==> config.mk <==
export PLATFORM = ihp-sg13g2
export DESIGN_NAME = mailbox_fifo_unit
export DESIGN_NICKNAME = d
export VERILOG_FILES = /design/src/rtl/mailbox_fifo_unit.sv
export SDC_FILE = /design/constraint.sdc
export NUM_CORES = 1
export LEC_CHECK = 0
export ABC_CLOCK_PERIOD_IN_PS = 2200
export BUFFER_PORTS_ARGS = -buffer_cell sg13g2_buf_2
export CAP_MARGIN = 20
export CELL_PAD_IN_SITES_DETAIL_PLACEMENT = 2
export CELL_PAD_IN_SITES_GLOBAL_PLACEMENT = 2
export CORE_MARGIN = 20
export CORE_UTILIZATION = 48
export CTS_BUF_LIST = sg13g2_buf_16
export DETAILED_ROUTE_END_ITERATION = 6
export PLACE_DENSITY_LB_ADDON = 0.1
export SYNTH_ARGS = -nofsm -noshare
export SYNTH_HDL_FRONTEND = slang
export SYNTH_SLANG_ARGS = --single-unit
==> constraint.sdc <==
create_clock -name clk_i -period 2.2 [get_ports clk_i]
set_clock_uncertainty 0.2 [all_clocks]
set_input_delay 0 -clock clk_i [delete_from_list [all_inputs] [get_ports clk_i]]
set_output_delay 0 -clock clk_i [all_outputs]
set_load 0.1 [all_outputs]
==> src/rtl/mailbox_fifo_unit.sv <==
// Multi-channel mailbox: one message FIFO per channel with threshold, drain and
// error interrupts, exposed on the register bus as a 256-byte window per channel.
package mailbox_fifo_unit_pkg;
   typedef struct packed {
      logic        valid;
      logic        write;
      logic [31:0] addr;
      logic [31:0] wdata;
      logic [3:0]  wstrb;
   } reg_req_t;

   typedef struct packed {
      logic        ready;
      logic [31:0] rdata;
      logic        error;
   } reg_rsp_t;
endpackage

module mailbox_fifo_unit #(
   parameter type reg_req_t = mailbox_fifo_unit_pkg::reg_req_t,
   parameter type reg_rsp_t = mailbox_fifo_unit_pkg::reg_rsp_t,
   parameter int  NumMbox   = 4,
   parameter int  Depth     = 8,
   parameter int  DataWidth = 32
) (
   input  logic               clk_i,
   input  logic               rst_i,
   input  reg_req_t           reg_req_i,
   output reg_rsp_t           reg_rsp_o,
   output logic [NumMbox-1:0] rcv_irq_o,
   output logic [NumMbox-1:0] snd_irq_o,
   output logic [NumMbox-1:0] err_irq_o
);
   localparam int PtrW = (Depth > 1) ? $clog2(Depth) : 1;
   localparam int LvlW = $clog2(Depth + 1);
   localparam int ChW  = (NumMbox > 1) ? $clog2(NumMbox) : 1;
   localparam logic [LvlW-1:0] Full = LvlW'(Depth);

   localparam logic [7:0] OffPush   = 8'h00;
   localparam logic [7:0] OffPop    = 8'h04;
   localparam logic [7:0] OffPeek   = 8'h08;
   localparam logic [7:0] OffStatus = 8'h0C;
   localparam logic [7:0] OffThresh = 8'h10;
   localparam logic [7:0] OffIrqEn  = 8'h14;
   localparam logic [7:0] OffIrqSt  = 8'h18;
   localparam logic [7:0] OffFlush  = 8'h1C;

   if (NumMbox < 1 || NumMbox > 128) begin : g_bad_num_mbox
      $fatal(1, "mailbox_fifo_unit: NumMbox must be 1..128");
   end
   if (Depth < 2 || Depth > 256 || (Depth & (Depth - 1)) != 0) begin : g_bad_depth
      $fatal(1, "mailbox_fifo_unit: Depth must be a power of two in 2..256");
   end
   if (DataWidth < 1 || DataWidth > 32) begin : g_bad_width
      $fatal(1, "mailbox_fifo_unit: DataWidth must be 1..32");
   end

   logic [DataWidth-1:0] mem    [NumMbox][Depth];
   logic [PtrW-1:0]      rptr   [NumMbox];
   logic [PtrW-1:0]      wptr   [NumMbox];
   logic [LvlW-1:0]      level  [NumMbox];
   logic [8:0]           thresh [NumMbox];
   logic [2:0]           en     [NumMbox];
   logic [3:0]           stat   [NumMbox];

   logic [8:0]           thresh_nxt [NumMbox];
   logic [2:0]           en_nxt     [NumMbox];
   logic [3:0]           stat_nxt   [NumMbox];
   logic [NumMbox-1:0]   hit, push, pop, flush;

   logic [7:0]     ch, off;
   logic [ChW-1:0] idx;
   logic           ch_ok, off_ok, acc, wr, rd;
   logic [31:0]    rdata;
   logic           unused_bits;

   assign ch     = reg_req_i.addr[15:8];
   assign off    = reg_req_i.addr[7:0];
   assign idx    = ch[ChW-1:0];
   assign ch_ok  = 32'(ch) < NumMbox;
   assign off_ok = (off[1:0] == 2'b00) && (off <= OffFlush);
   assign acc    = reg_req_i.valid && ch_ok && off_ok && !rst_i;
   assign wr     = reg_req_i.write;
   assign rd     = !reg_req_i.write;

   assign unused_bits = ^{reg_req_i.addr[31:16], reg_req_i.wstrb[3:2]};

   // Per-channel next state; set conditions are OR-ed in last so they beat W1C.
   always_comb begin
      hit   = '0;
      push  = '0;
      pop   = '0;
      flush = '0;
      for (int i = 0; i < NumMbox; i++) begin
         thresh_nxt[i] = thresh[i];
         en_nxt[i]     = en[i];
         stat_nxt[i]   = stat[i];
         hit[i]   = acc && (ch == 8'(i));
         push[i]  = hit[i] && wr && (off == OffPush) && (level[i] != Full);
         pop[i]   = hit[i] && rd && (off == OffPop) && (level[i] != '0);
         flush[i] = hit[i] && wr && (off == OffFlush) && reg_req_i.wdata[0];
         if (hit[i] && wr && (off == OffThresh)) begin
            if (reg_req_i.wstrb[0]) thresh_nxt[i][7:0] = reg_req_i.wdata[7:0];
            if (reg_req_i.wstrb[1]) thresh_nxt[i][8]   = reg_req_i.wdata[8];
         end
         if (hit[i] && wr && (off == OffIrqEn) && reg_req_i.wstrb[0])
            en_nxt[i] = reg_req_i.wdata[2:0];
         if (hit[i] && wr && (off == OffIrqSt))
            stat_nxt[i] = stat[i] & ~reg_req_i.wdata[3:0];
         stat_nxt[i] = stat_nxt[i] | {
            hit[i] && rd && (off == OffPop) && (level[i] == '0),
            hit[i] && wr && (off == OffPush) && (level[i] == Full),
            pop[i] && (level[i] == LvlW'(1)),
            (thresh[i] != 9'd0) && (9'(level[i]) >= thresh[i])
         };
      end
   end

   // Read data is taken straight from current state; out-of-window accesses return 0.
   always_comb begin
      rdata = '0;
      if (acc && rd) begin
         case (off)
            OffPop, OffPeek: if (level[idx] != '0) rdata = 32'(mem[idx][rptr[idx]]);
            OffStatus: begin
               rdata[8:0] = 9'(level[idx]);
               rdata[16]  = (level[idx] == '0);
               rdata[17]  = (level[idx] == Full);
            end
            OffThresh: rdata[8:0] = thresh[idx];
            OffIrqEn:  rdata[2:0] = en[idx];
            OffIrqSt:  rdata[3:0] = stat[idx];
            default:   rdata = '0;
         endcase
      end
      reg_rsp_o       = '0;
      reg_rsp_o.ready = 1'b1;
      reg_rsp_o.rdata = rdata;
      reg_rsp_o.error = reg_req_i.valid && !rst_i && !(ch_ok && off_ok);
   end

   always_ff @(posedge clk_i) begin
      for (int i = 0; i < NumMbox; i++) begin
         if (push[i]) mem[i][wptr[i]] <= reg_req_i.wdata[DataWidth-1:0];
      end
   end

   // Interrupt lines are loaded from the next stat/en so they follow the flags with no extra lag.
   always_ff @(posedge clk_i) begin
      if (rst_i) begin
         for (int i = 0; i < NumMbox; i++) begin
            rptr[i]   <= '0;
            wptr[i]   <= '0;
            level[i]  <= '0;
            thresh[i] <= 9'd1;
            en[i]     <= '0;
            stat[i]   <= '0;
         end
         rcv_irq_o <= '0;
         snd_irq_o <= '0;
         err_irq_o <= '0;
      end else begin
         for (int i = 0; i < NumMbox; i++) begin
            if (flush[i]) begin
               rptr[i]  <= '0;
               wptr[i]  <= '0;
               level[i] <= '0;
            end else if (push[i]) begin
               wptr[i]  <= wptr[i] + 1'b1;
               level[i] <= level[i] + 1'b1;
            end else if (pop[i]) begin
               rptr[i]  <= rptr[i] + 1'b1;
               level[i] <= level[i] - 1'b1;
            end
            thresh[i]    <= thresh_nxt[i];
            en[i]        <= en_nxt[i];
            stat[i]      <= stat_nxt[i];
            rcv_irq_o[i] <= stat_nxt[i][0] & en_nxt[i][0];
            snd_irq_o[i] <= stat_nxt[i][1] & en_nxt[i][1];
            err_irq_o[i] <= (stat_nxt[i][2] | stat_nxt[i][3]) & en_nxt[i][2];
         end
      end
   end
endmodule

---- After elaboration in Yosys (flattened, before gate mapping) ----
Memory sizes are Yosys's and may differ from the RTL's.
Index checks and enable logic that the tools add are counted.
operators by class
  reduce and logical (&&, ||, !) cells .... 104
  multiplexer cells ....................... 143
  bitwise operators ....................... 70
  $lt $le $gt $ge ......................... 15
  add/subtract/negate cells ............... 16
  equal/unequal tests ..................... 23
operator list
  cell                                            number
  two-way mux 256 bit                             10
  OR reduction 256 bit                            3
  demux 32 bit (select 3 bit)                     4
  two-way mux 32 bit                              8
  binary-select mux 32 bit (select 3 bit)         1
  logical AND 1 bit                               80
  two-way mux 4 bit                               20
  two-way mux 3 bit                               24
  two-way mux 9 bit                               8
  two-way mux 1 bit                               55
  bitwise OR 1 bit                                44
  >= comparator 4 x 9 -> 1 bit                    4
  nonzero test 9 bit                              4
  == test 8 x 5 -> 1 bit (second input constant)  4
  two-way mux 8 bit                               4
  adder 3 x 1 -> 3 bit (second input constant)    8
  == test 4 bit (second input constant)           5
  >= comparator 4 bit (second input constant)     5
  zero test 4 bit                                 5
  inverter 3 -> 4 bit                             5
  nonzero test 4 bit                              5
  adder 4 x 1 -> 4 bit (second input constant)    4
  AND 4 bit                                       4
  == test 4 x 1 -> 1 bit (second input constant)  4
  23 further kinds                                53
word-level totals
  memory bits (writable) .................. 1128
  memories ................................ 7
  input port bits ......................... 72
  register bits after elaboration ......... 12
  logic and storage cells ................. 381
  output and inout port bits .............. 46
memories
  name         words  bits a word  read ports  clocked after memory_dff  wr ports  line  text
  mem          4      256          1           0                         1         58    logic [DataWidth-1:0] mem [NumMbox][Depth];
  thresh       4      9            5           0                         4         62    logic [8:0] thresh [NumMbox];
  level        4      4            5           0                         4         61    logic [LvlW-1:0] level [NumMbox];
  stat         4      4            5           0                         4         64    logic [3:0] stat [NumMbox];
  en           4      3            5           0                         4         63    logic [2:0] en [NumMbox];
  rptr         4      3            5           0                         4         59    logic [PtrW-1:0] rptr [NumMbox];
  +1 memories  n/a    n/a          n/a         n/a                       n/a       n/a

---- Logic depth before layout (Yosys ltp) ----
Gate-level depths: netlist of run 1.
  word-level depth ........................ 14
  gate-level depth with buffers ........... 12

---- Worst setup path after synthesis of run 1 ----
OpenSTA, ideal clock, no wires.
  kind .................................... input -> output
  from .................................... input port reg_req_i[44] (netlist name)
  to ...................................... output port reg_rsp_o[1] (netlist name)
  buffers on the path ..................... 4
  required time ........................... 2.000 ns
  arrival ................................. 2.003 ns
  path slack .............................. -0.003 ns
  stages on the path ...................... 9
  cells stage by stage .................... buf_1 buf_2 buf_2 buf_1 mux4_1 mux4_1 nor2b_1 a21oi_1 o21ai_1
RTL lines
  element          line  text
  start, declared  28    input reg_req_t reg_req_i,
  end, declared    29    output reg_rsp_t reg_rsp_o,

==> results of run 1 <==
==> timing repair <==
action | 4_1_cts | 5_1_grt
endpoints found under the hold margin | 979 | 26
pin swaps | 9 | 19
setup endpoints to repair | 32 | 199
hold buffers | 122 | 14
resized for setup | 96 | 58
setup buffers | 10 | 21
==> critical path: stages <==
cell	delay, ns
dlygate4sd3_1	0.37
buf_2	0.11
buf_1	0.13
nor4_1	0.23
dlygate4sd3_1	0.48
and3_1	0.21
nand2_2	0.13
nor2_1	0.09
a21oi_1	0.12
dlygate4sd3_1	0.44
nor2_1	0.06
==> power breakdown <==
part / internal, mW / switching (mW)
combinational: 0.762 / 0.847
sequential: 28.1 / 0.00623
clock: 13.7 / 6.73
==> cells by family (layout without fill, tap and decap cells) <==
group,after synthesis,count (layout)
AND/OR/NAND/NOR,523,523
AO/OA/AOI/OAI,225,225
other,1,1141
buffers and inverters,501,1112
XOR/XNOR,3,3
multiplexers,1377,1377
flip-flops,1140,1140
==> worst min path at each step <==
stage | start | endpoint | slack (ns) | depth (start not counted)
floorplan | reg_req_i[6] | en[1][2] | 0.02 | 3
global placement | reg_req_i[6] | en[0][2] | 0.03 | 3
finish | reg_req_i[50] | wptr[0][2] | 0.09 | 7
CTS | reg_req_i[28] | mem[1][88] | 0.0006 | 3
global route | reg_req_i[50] | stat[2][2] | 0.02 | 8
detailed placement | reg_req_i[6] | en[1][2] | 0.03 | 3
==> metrics by stage <==
stage	util (%)	hold WS, ns	power, mW	TNS, ns
6_report	60.9	0.0919	50.1	-0.182
5_1_grt	60.9	0.0235	51.1	-2.35
3_3_place_gp	54.7	0.0291	29.7	0
3_5_place_dp	54.7	0.0335	29.7	-0.275
4_1_cts	60.6	0.000553	50.1	-0.352
2_1_floorplan	-	0.0188	29.4	0
==> cell usage in the layout (no fill, tap or decap), types with 70 or more instances in the layout <==
cell type	n
a21oi_1	98
buf_1	345
buf_16	247
buf_2	178
buf_4	82
buf_8	98
dfrbpq_1	1125
dlygate4sd3_1	134
mux2_1	1033
mux4_1	343
nand2_1	138
o21ai_1	70
tiehi	1141
==> flip-flops by register name (all words and copies together) (netlist names) <==
signal     cells
en            12
err_irq_o      4
level         16
mem         1024
rcv_irq_o      4
rptr          12
snd_irq_o      4
stat          16
thresh        36
wptr          12
==> area by class of cell <==
type | count | share of cell area [%]
sequential | 1140 | 44.9
multi-input combinational | 2128 | 31.4
timing repair buffer | 878 | 9.35
clock buffer | 207 | 7.55
tie | 1141 | 6.65
inverter | 26 | 0.114
clock inverter | 1 | 0.00875
==> layer usage <==
metal	GRT usage, %	vias to the layer above	wire (microns)
Metal5	0	-	25
Metal4	0.321	2	4380
Metal3	18.8	468	99900
Metal2	30.6	17000	131000
Metal1	-	17400	-
==> load_flow_metrics.sql, run 1 <==
INSERT INTO impl_metrics (metric_group, metric, value, unit) VALUES
('timing', 'report.final.setup_viol', '7', ''),
('detailed_routing', 'initialDrtViolationCount', '1712', ''),
('timing', 'rsz0062_at_grt', 'yes', ''),
('critical_path', 'reg2regPathDepth', '9', ''),
('outcome', 'status', 'finished, violations left', ''),
('timing', 'slew_viol_final', '0', ''),
('detailed_routing', 'routed_wl', '236000', 'microns'),
('detailed_routing', 'post_drt_via_cell_ratio', '6.33', ''),
('layout', 'antennaDiodeCount', '0', ''),
('layout', 'instances_no_fill', '5521', ''),
('layout', 'area_growth_syn_to_layout', '25.4', '%'),
('outcome', 'failing_checks', 'max-fanout violations, negative setup slack', ''),
('layout', 'multi_input_area', '0.0391', 'sq mm'),
('synth', 'post_synth_inst_count', '3770', ''),
('critical_path', 'critical_path.max_fanout', '5', ''),
('timing', 'layout_min_cycle_time', '2.28', 'ns'),
('synth', 'count_of_state_elements_after_synthesis', '1140', ''),
('placement', 'placement.cell_area', '0.112', 'sq mm'),
('clocking', 'cts-buffers-inserted', '192', ''),
('synth', 'syn_area', '0.0992', 'sq mm'),
('critical_path', 'critical_path.reg2reg.endpoint', 'mem[3][13]', ''),
('die', 'dieHeight', '495', 'microns'),
('clocking', 'cts-root-to-sink-buffers', '4', ''),
('die', 'std_cell_rows', '119', ''),
('synth', 'synthMostInstantiatedCell', 'dfrbpq_1', ''),
('synth', 'multiplexer_share_of_the_synthesized_area', '32.1', '%'),
('layout', 'layout.cell_area.non_filler', '0.124', 'sq mm'),
('placement', 'detailedPlace.worstSlack', '-0.0365', 'ns'),
('critical_path', 'critPathArrivalTime', '2.38', 'ns'),
('critical_path', 'reg2reg_setup_slack', '0.18', 'ns'),
('layout', 'filler_cell_count', '10200', ''),
('synth', 'synth_cell_types', '34', ''),
('grt', 'total_routing_usage_reported_by_global_routing', '12.2', '%'),
('power', 'power.static_leakage', '5910', 'nW'),
('clocking', 'clkSinkCount', '1140', ''),
('die', 'dieArea', '0.245', 'sq mm'),
('synth', 'synth.largest_area_cell', 'dfrbpq_1', ''),
('timing', 'max_fanout_violation_count', '1', ''),
('grt', 'gr-total-overflow', '0', ''),
('synth', 'syn-mean-instance-area', '26.3', 'sq um'),
('job', 'max_cap_violations', '0', ''),
('layout', 'ff_latch_area', '0.0559', 'sq mm'),
('placement', 'placedCellCount', '5149', ''),
('synth', 'fraction_of_synthesized_cell_area_taken_by_the_top_area_cell_type', '56.3', '%'),
('die', 'core-area', '0.204', 'sq mm'),
('synth', 'yosys_warnings', '1', ''),
('clocking', 'cts_tree', 'done', ''),
('synth', 'synth_comb_area_leader', 'multiplexers', ''),
('detailed_routing', 'detail_route.drc_violations', '0', ''),
('detailed_routing', 'detail_route.first_pass.iterations', '5', ''),
('clocking', 'clock_insertion_delay_at_the_later_pin_of_the_skew_report', '0.43', 'ns'),
('die', 'num_io_pins', '118', ''),
('synth', 'synth-compound-area-share', '2.21', '%'),
('placement', 'buffer_ports.inserted', '98', ''),
('placement', 'place.gp.congestion', '0.496', ''),
('critical_path', 'worstSetupStartpoint', 'reg_req_i[40]', ''),
('detailed_routing', 'ant_nets', '0', ''),
('critical_path', 'end_kind', 'flop', ''),
('clocking', 'clk_pin_slew_worst_paths', '0.02', 'ns'),
('timing', 'period_share', '104', '%'),
('timing', 'max_slew_headroom_at_the_worst_pin', '79.7', '%'),
('synth', 'synth.top_cells.by_area', 'dfrbpq_1, mux2_1, mux4_1', ''),
('timing', 'slew_worst_pin', '0.508', 'ns'),
('die', 'floorplan.die.width', '495', 'microns'),
('critical_path', 'timing.setup.critical_path_class', 'primary input to flop', ''),
('timing', 'layout_setup_ws', '-0.0790', 'ns'),
('clocking', 'cts.htree.levels', '5', ''),
('detailed_routing', 'route.vias.total', '34900', ''),
('grt', 'grt_antenna_before_repair', '0', ''),
('synth', 'synth_simple_gate_area_share', '4.75', '%'),
('critical_path', 'critPathRequiredTime', '2.30', 'ns');
No activity file was read; power rests on OpenSTA's default activity.
==> run 2, diff against run 1 <==
--- a/config.mk
+++ b/config.mk
@@ -14,7 +14,7 @@
 export CORE_UTILIZATION = 48
 export CTS_BUF_LIST = sg13g2_buf_16
 export DETAILED_ROUTE_END_ITERATION = 6
-export PLACE_DENSITY_LB_ADDON = 0.1
+export PLACE_DENSITY = 0.82
 export SYNTH_ARGS = -nofsm -noshare
 export SYNTH_HDL_FRONTEND = slang
 export SYNTH_SLANG_ARGS = --single-unit
==> run 2 against run 1 <==
- first-iteration DRC count grew 12%
- via count grew 1.7%
- the run still ends with max-fanout violations, negative setup slack unresolved
- die area unchanged
- sequential share of layout area grew 0.24 points
- hold slack got worse by 0.027 ns
- core utilization down 0.31 points
- clock power barely moved
- global-route usage up 0.23 points
- register-to-register slack got worse by 0.03 ns
- maximum frequency increased by 1.2%
- critical path depth fell by 1
==> load_flow_metrics.sql, run 2 (synthesized netlist as in run 1, its figures left out) <==
INSERT INTO impl_metrics (metric_group, metric, value, unit) VALUES
('critical_path', 'critPathRequiredTime', '2.29', 'ns'),
('critical_path', 'critPathMaxStageDelay', '0.48', 'ns'),
('die', 'floorplan.initialDensity', '48.6', '%'),
('die', 'tapCellCount', '0', ''),
('clocking', 'clk_pin_slew_worst_paths', '0.03', 'ns'),
('layout', 'final_net_count', '5540', ''),
('die', 'dieHeight', '495', 'microns'),
('timing', 'slew_worst_pin', '0.542', 'ns'),
('grt', 'grt_pass1_vias', '39300', ''),
('detailed_routing', 'initialDrtViolationCount', '1913', ''),
('worst_hold_path', 'hold_path_depth', '6', ''),
('timing', 'layout_min_cycle_time', '2.25', 'ns'),
('grt', 'gr-total-overflow', '0', ''),
('die', 'core-area', '0.204', 'sq mm'),
('critical_path', 'timing.setup.critical_path_class', 'primary input to flop', ''),
('critical_path', 'critical_path.n_buffers_inverters', '4', ''),
('detailed_routing', 'post_drt_via_cell_ratio', '6.48', ''),
('critical_path', 'cpMostUsedCell', 'buf_2', ''),
('power', 'pwr_density_cell', '406', 'mW/mm^2'),
('grt', 'grt_antenna_before_repair', '0', ''),
('grt', 'total_routing_usage_reported_by_global_routing', '12.4', '%'),
('timing', 'hold_slack', '0.0651', 'ns'),
('placement', 'place.gp.congestion', '0.499', ''),
('critical_path', 'reg2reg_setup_slack', '0.15', 'ns'),
('layout', 'filler_cell_count', '10300', ''),
('critical_path', 'cp_top_family', 'simple AND/OR/NAND/NOR gates', ''),
('layout', 'antennaDiodeCount', '0', ''),
('timing', 'finalHoldViolCount', '0', ''),
('timing', 'layout_setup_ws', '-0.0524', 'ns'),
('grt', 'largest_net_degree_at_the_start_of_global_routing', '17', ''),
('die', 'std_cell_rows', '119', ''),
('detailed_routing', 'post_drt_wl_per_cell', '43.9', 'microns'),
('clocking', 'clock_insertion_delay_at_the_later_pin_of_the_skew_report', '0.43', 'ns'),
('die', 'dieArea', '0.245', 'sq mm'),
('outcome', 'status', 'finished, violations left', ''),
('critical_path', 'cp-start-kind', 'primary input', ''),
('timing', 'max_slew_headroom_at_the_worst_pin', '78.4', '%'),
('timing', 'max_freq', '444', 'MHz'),
('detailed_routing', 'detail_route.drc_violations', '0', ''),
('critical_path', 'slowest_stage', 'dlygate4sd3_1', ''),
('critical_path', 'critical_path.max_fanout', '7', ''),
('layout', 'mostFrequentLayoutCell', 'tiehi', ''),
('outcome', 'failing_checks', 'max-fanout violations, negative setup slack', ''),
('worst_hold_path', 'hold_path_startpoint', 'rst_i', ''),
('critical_path', 'end_kind', 'flop', ''),
('clocking', 'cts-buffers-inserted', '192', ''),
('power', 'power.static_leakage', '5910', 'nW'),
('die', 'num_io_pins', '118', ''),
('critical_path', 'reg2regPathDepth', '8', ''),
('clocking', 'cts.htree.levels', '5', ''),
('timing', 'max_fanout_violation_count', '1', ''),
('layout', 'post_route_cells_drive_above_1_share', '13.0', '%'),
('timing', 'period_share', '102', '%'),
('critical_path', 'critical_path.reg2reg.endpoint', 'mem[0][132]', ''),
('critical_path', 'cell_chain_critical_path', 'buf_2, or4_1, dlygate4sd3_1, nor4_2, and4_1, nand2_1, nor2_1, buf_2, buf_4, mux2_1', ''),
('worst_hold_path', 'worst_hold_path.endpoint', 'thresh[2][8]', ''),
('detailed_routing', 'detailroute.wirelength.metal3', '100000', 'microns'),
('clocking', 'clkSinkCount', '1140', ''),
('die', 'floorplan.die.width', '495', 'microns'),
('power', 'finalPower', '50.2', 'mW'),
('layout', 'ff_latch_area', '0.0559', 'sq mm'),
('layout', 'multi_input_area', '0.0392', 'sq mm'),
('detailed_routing', 'metal4RoutedLength', '5640', 'microns'),
('critical_path', 'critPathArrivalTime', '2.34', 'ns'),
('timing', 'rsz0062_at_grt', 'yes', ''),
('clocking', 'cts_tree', 'done', ''),
('critical_path', 'regToRegStartpoint', 'level[0][2]', ''),
('timing', 'slew_viol_final', '0', ''),
('placement', 'dp_hpwl', '166000', 'microns'),
('placement', 'placement.cell_area', '0.111', 'sq mm'),
('layout', 'utilization', '60.6', '%'),
('layout', 'final_cell_mix', 'tiehi, dfrbpq_1, mux2_1', ''),
('detailed_routing', 'detail_route.first_pass.iterations', '5', ''),
('job', 'max_cap_violations', '0', ''),
('timing', 'report.final.setup_viol', '10', ''),
('worst_hold_path', 'timing.hold.worst.class', 'primary input to flop', ''),
('grt', 'first_pass_grt_wire_length', '345000', 'microns'),
('layout', 'largest_register_ffs', '1024', ''),
('layout', 'area_growth_syn_to_layout', '24.7', '%'),
('placement', 'placedCellCount', '5122', ''),
('placement', 'buffer_ports.inserted', '98', ''),
('clocking', 'cts-root-to-sink-buffers', '4', ''),
('detailed_routing', 'ant_nets', '0', ''),
('layout', 'instances_no_fill', '5482', ''),
('layout', 'layout.cell_area.non_filler', '0.124', 'sq mm'),
('detailed_routing', 'route.vias.total', '35500', ''),
('detailed_routing', 'routedLengthmetal2', '135000', 'microns'),
('detailed_routing', 'routed_wl', '241000', 'microns'),
('power', 'power.ir.vdd_worst', '11.8', 'mV'),
('clocking', 'root_buffer', 'buf_16', '');
==> run 2: routing by layer <==
metal	share of wire [%]	vias up	track usage, %
Metal1	-	17400	-
Metal2	56	17500	31.3
Metal3	42	605	19.0
Metal4	2.3	9	0.516
Metal5	0.049	-	0
==> run 2: power breakdown <==
group          switching, mW  internal [mW]  total, mW
clock network           6.81           13.7       20.5
logic                  0.864          0.744       1.61
registers            0.00649           28.1       28.1
==> run 2: worst max path at each step <==
stage	from	to	slack, ns	cells after the start
detailed placement	reg_req_i[36]	mem[3][129]	-0.04	11
global route	rptr[3][1]	reg_rsp_o[17]	-0.18	9
floorplan	rptr[3][1]	reg_rsp_o[18]	0.01	7
CTS	rptr[1][1]	reg_rsp_o[18]	-0.13	8
global placement	reg_req_i[45]	mem[2][45]	-0.04	9
finish	reg_req_i[36]	mem[0][132]	-0.05	10
==> run 2: area by class of cell <==
| cell class | count | area share [%] |
|---|---|---|
| multi-input combinational | 2128 | 31.6 |
| inverter | 26 | 0.114 |
| timing repair buffer | 839 | 8.83 |
| sequential | 1140 | 45.1 |
| clock buffer | 207 | 7.58 |
| tie | 1141 | 6.69 |
| clock inverter | 1 | 0.00879 |
==> run 2: what timing repair did <==
item,CTS,global route
endpoints found under the hold margin,981,30
gates resized for setup,96,85
setup endpoints to repair,32,310
pin swaps,11,32
hold buffers,111,6
setup buffers,16,27
==> run 2: worst reg2reg max path, delay by kind of cell (launching register included) <==
| kind | cells | stage delay (ns) |
|---|---|---|
| compound gates | 1 | 0.16 |
| buf+inv | 2 | 0.39 |
| flops | 1 | 0.24 |
| simple gates | 4 | 0.73 |
| mux | 1 | 0.21 |
==> run 2: metrics by stage <==
step	worst slack (ns)	setup TNS, ns
finish	-0.0524	-0.213
global route	-0.176	-3.13
CTS	-0.127	-2.88
detailed placement	-0.0433	-0.460
global placement	-0.0372	-0.490
floorplan	0.0136	0
==> run 3, diff against run 2 <==
--- a/config.mk
+++ b/config.mk
@@ -6,7 +6,7 @@
 export NUM_CORES = 1
 export LEC_CHECK = 0
 export ABC_CLOCK_PERIOD_IN_PS = 2200
-export BUFFER_PORTS_ARGS = -buffer_cell sg13g2_buf_2
+export BUFFER_PORTS_ARGS = -buffer_cell sg13g2_buf_4
 export CAP_MARGIN = 20
 export CELL_PAD_IN_SITES_DETAIL_PLACEMENT = 2
 export CELL_PAD_IN_SITES_GLOBAL_PLACEMENT = 2
==> run 3 against run 2 <==
- the run still ends with max-fanout violations, negative setup slack unresolved
- power hardly changed
- clock-buffer cell count is the same
- global-route usage up 0.19 points
- setup slack got worse by 0.038 ns
- core utilization is essentially flat
- clock power about the same
- sequential share of layout area barely moved
- largest cell class unchanged
- largest power group unchanged
==> load_flow_metrics.sql, run 3 (synthesized netlist as in run 1, its figures left out) <==
INSERT INTO impl_metrics (metric_group, metric, value, unit) VALUES
('outcome', 'status', 'finished, violations left', ''),
('outcome', 'failing_checks', 'max-fanout violations, negative setup slack', ''),
('detailed_routing', 'detail_route.first_pass.iterations', '5', ''),
('placement', 'buffer_ports.inserted', '98', ''),
('timing', 'report.final.setup_viol', '60', ''),
('timing', 'finalHoldViolCount', '0', ''),
('layout', 'area_growth_syn_to_layout', '24.8', '%'),
('die', 'dieArea', '0.245', 'sq mm'),
('detailed_routing', 'post_drt_wl_per_cell', '44.7', 'microns'),
('power', 'power.ir.vdd_worst', '13.1', 'mV'),
('placement', 'place.gp.congestion', '0.485', ''),
('critical_path', 'critPathRequiredTime', '2.30', 'ns'),
('die', 'dieHeight', '495', 'microns'),
('critical_path', 'end_kind', 'flop', ''),
('placement', 'dp_hpwl', '166000', 'microns'),
('worst_hold_path', 'hold_path_startpoint', 'reg_req_i[26]', ''),
('timing', 'final.setup.tns', '-2.33', 'ns'),
('grt', 'total_routing_usage_reported_by_global_routing', '12.6', '%'),
('power', 'finalPower', '50.2', 'mW'),
('grt', 'gr-total-overflow', '0', ''),
('detailed_routing', 'initialDrtViolationCount', '1834', ''),
('detailed_routing', 'ant_nets', '0', ''),
('layout', 'multi_input_area', '0.0392', 'sq mm'),
('power', 'pwr_density_cell', '406', 'mW/mm^2'),
('detailed_routing', 'detail_route.drc_violations', '0', ''),
('clocking', 'cts-root-to-sink-buffers', '4', ''),
('timing', 'slew_worst_pin', '0.524', 'ns'),
('critical_path', 'cp-start-kind', 'primary input', ''),
('detailed_routing', 'routedLengthmetal2', '136000', 'microns'),
('die', 'std_cell_rows', '119', ''),
('timing', 'slew_viol_final', '0', ''),
('timing', 'hold_slack', '0.0941', 'ns'),
('layout', 'final_net_count', '5533', ''),
('critical_path', 'critical_path.max_fanout', '8', ''),
('layout', 'mostFrequentLayoutCell', 'tiehi', ''),
('timing', 'period_share', '104', '%'),
('layout', 'filler_cell_count', '10200', ''),
('layout', 'antennaDiodeCount', '0', ''),
('clocking', 'clk_pin_slew_worst_paths', '0.03', 'ns'),
('timing', 'max_freq', '437', 'MHz'),
('critical_path', 'regToRegStartpoint', 'level[3][2]', ''),
('layout', 'ff_latch_area', '0.0559', 'sq mm'),
('critical_path', 'cell_chain_critical_path', 'dlygate4sd3_1, buf_4, or4_1, nor2_1, buf_1, buf_1, nand4_1, buf_1, nor4_1, buf_2, buf_4, mux2_1', ''),
('timing', 'max_slew_headroom_at_the_worst_pin', '79.1', '%'),
('detailed_routing', 'post_drt_via_cell_ratio', '6.50', ''),
('worst_hold_path', 'worst_hold_path.endpoint', 'mem[0][150]', ''),
('critical_path', 'reg2reg_setup_slack', '0.13', 'ns'),
('die', 'core-area', '0.204', 'sq mm'),
('critical_path', 'critPathMaxStageDelay', '0.36', 'ns'),
('layout', 'largest_register_ffs', '1024', ''),
('detailed_routing', 'detailroute.wirelength.metal3', '103000', 'microns'),
('timing', 'layout_min_cycle_time', '2.29', 'ns'),
('detailed_routing', 'metal4RoutedLength', '5270', 'microns'),
('grt', 'grt_pass1_vias', '39200', ''),
('power', 'power.static_leakage', '5930', 'nW'),
('clocking', 'cts_tree', 'done', ''),
('critical_path', 'critPathArrivalTime', '2.39', 'ns'),
('layout', 'utilization', '60.6', '%'),
('grt', 'largest_net_degree_at_the_start_of_global_routing', '17', ''),
('clocking', 'clock_insertion_delay_at_the_later_pin_of_the_skew_report', '0.43', 'ns'),
('die', 'floorplan.die.width', '495', 'microns'),
('layout', 'final_cell_mix', 'tiehi, dfrbpq_1, mux2_1', ''),
('detailed_routing', 'route.vias.total', '35600', ''),
('critical_path', 'slowest_stage', 'dlygate4sd3_1', ''),
('layout', 'post_route_cells_drive_above_1_share', '13.1', '%'),
('die', 'tapCellCount', '0', ''),
('grt', 'grt_antenna_before_repair', '1', ''),
('timing', 'max_fanout_violation_count', '1', ''),
('detailed_routing', 'routed_wl', '245000', 'microns'),
('clocking', 'cts.htree.levels', '5', ''),
('clocking', 'cts-buffers-inserted', '192', ''),
('critical_path', 'timing.setup.critical_path_class', 'primary input to flop', ''),
('timing', 'layout_setup_ws', '-0.0902', 'ns'),
('die', 'floorplan.initialDensity', '48.6', '%'),
('worst_hold_path', 'timing.hold.worst.class', 'primary input to flop', ''),
('grt', 'first_pass_grt_wire_length', '349000', 'microns'),
('clocking', 'root_buffer', 'buf_16', ''),
('clocking', 'clkSinkCount', '1140', ''),
('worst_hold_path', 'hold_path_depth', '4', ''),
('critical_path', 'cpMostUsedCell', 'buf_1', ''),
('timing', 'rsz0062_at_grt', 'yes', ''),
('critical_path', 'critical_path.reg2reg.endpoint', 'mem[3][5]', ''),
('job', 'max_cap_violations', '0', ''),
('critical_path', 'reg2regPathDepth', '9', ''),
('die', 'num_io_pins', '118', '');
-- run 3: changes by cell type in the layout (fill, tap and decap cells not counted), sizes merged --
cell         previous run  this run
buf                   934       931
dlygate4sd3           112       108
-- run 3: layout make-up --
type	count	share of cell area [%]
sequential	1140	45.1
multi-input combinational	2128	31.7
timing repair buffer	832	8.84
clock buffer	207	7.58
tie	1141	6.69
inverter	26	0.114
clock inverter	1	0.00879
-- run 3: report_power, final --
| group | internal (mW) | switching (mW) | total (mW) |
|---|---|---|---|
| logic | 0.780 | 0.875 | 1.66 |
| registers | 28.1 | 0.00656 | 28.1 |
| clock network | 13.7 | 6.81 | 20.5 |
-- run 3: worst max-delay path by stage --
| stage | start | to | slack, ns |
|---|---|---|---|
| after floorplan | rptr[3][1] | reg_rsp_o[18] | 0.01 |
| after global placement | reg_req_i[36] | mem[1][46] | 0.01 |
| after detailed placement | reg_req_i[36] | mem[2][245] | -0.03 |
| after CTS | rptr[3][1] | reg_rsp_o[17] | -0.08 |
| after global routing | rptr[3][1] | reg_rsp_o[17] | -0.17 |
| final | reg_req_i[36] | mem[2][252] | -0.09 |
-- run 3: stage by stage --
stage               cells  worst slack, ns  cell area, sq um
floorplan            4910           0.0136            108000
global placement     5112           0.0102            111000
detailed placement   5112          -0.0282            111000
CTS                  5445          -0.0840            123000
global route         5475           -0.169            124000
finish               5475          -0.0902            124000
-- run 3: critical path, delay by kind of cell --
family | cells | cell delay, ns
buffers and inverters | 7 | 1.44
muxes | 1 | 0.20
and+or+nand+nor | 4 | 0.71
-- run 3: routing by layer --
| metal | part of all wire [%] | track usage [%] | vias up |
|---|---|---|---|
| Metal3 | 42 | 19.4 | 597 |
| Metal1 | - | - | 17400 |
| Metal2 | 56 | 31.7 | 17600 |
| Metal4 | 2.2 | 0.404 | 14 |
| Metal5 | 0.054 | 0.0138 | - |
-- run 3: what timing repair did --
action | 4_1_cts | 5_1_grt
hold buffers | 109 | 0
gates resized for setup | 147 | 78
setup endpoints to repair | 32 | 159
pin swaps | 8 | 16
endpoints found under the hold margin | 1023 | 0
setup buffers | 19 | 33
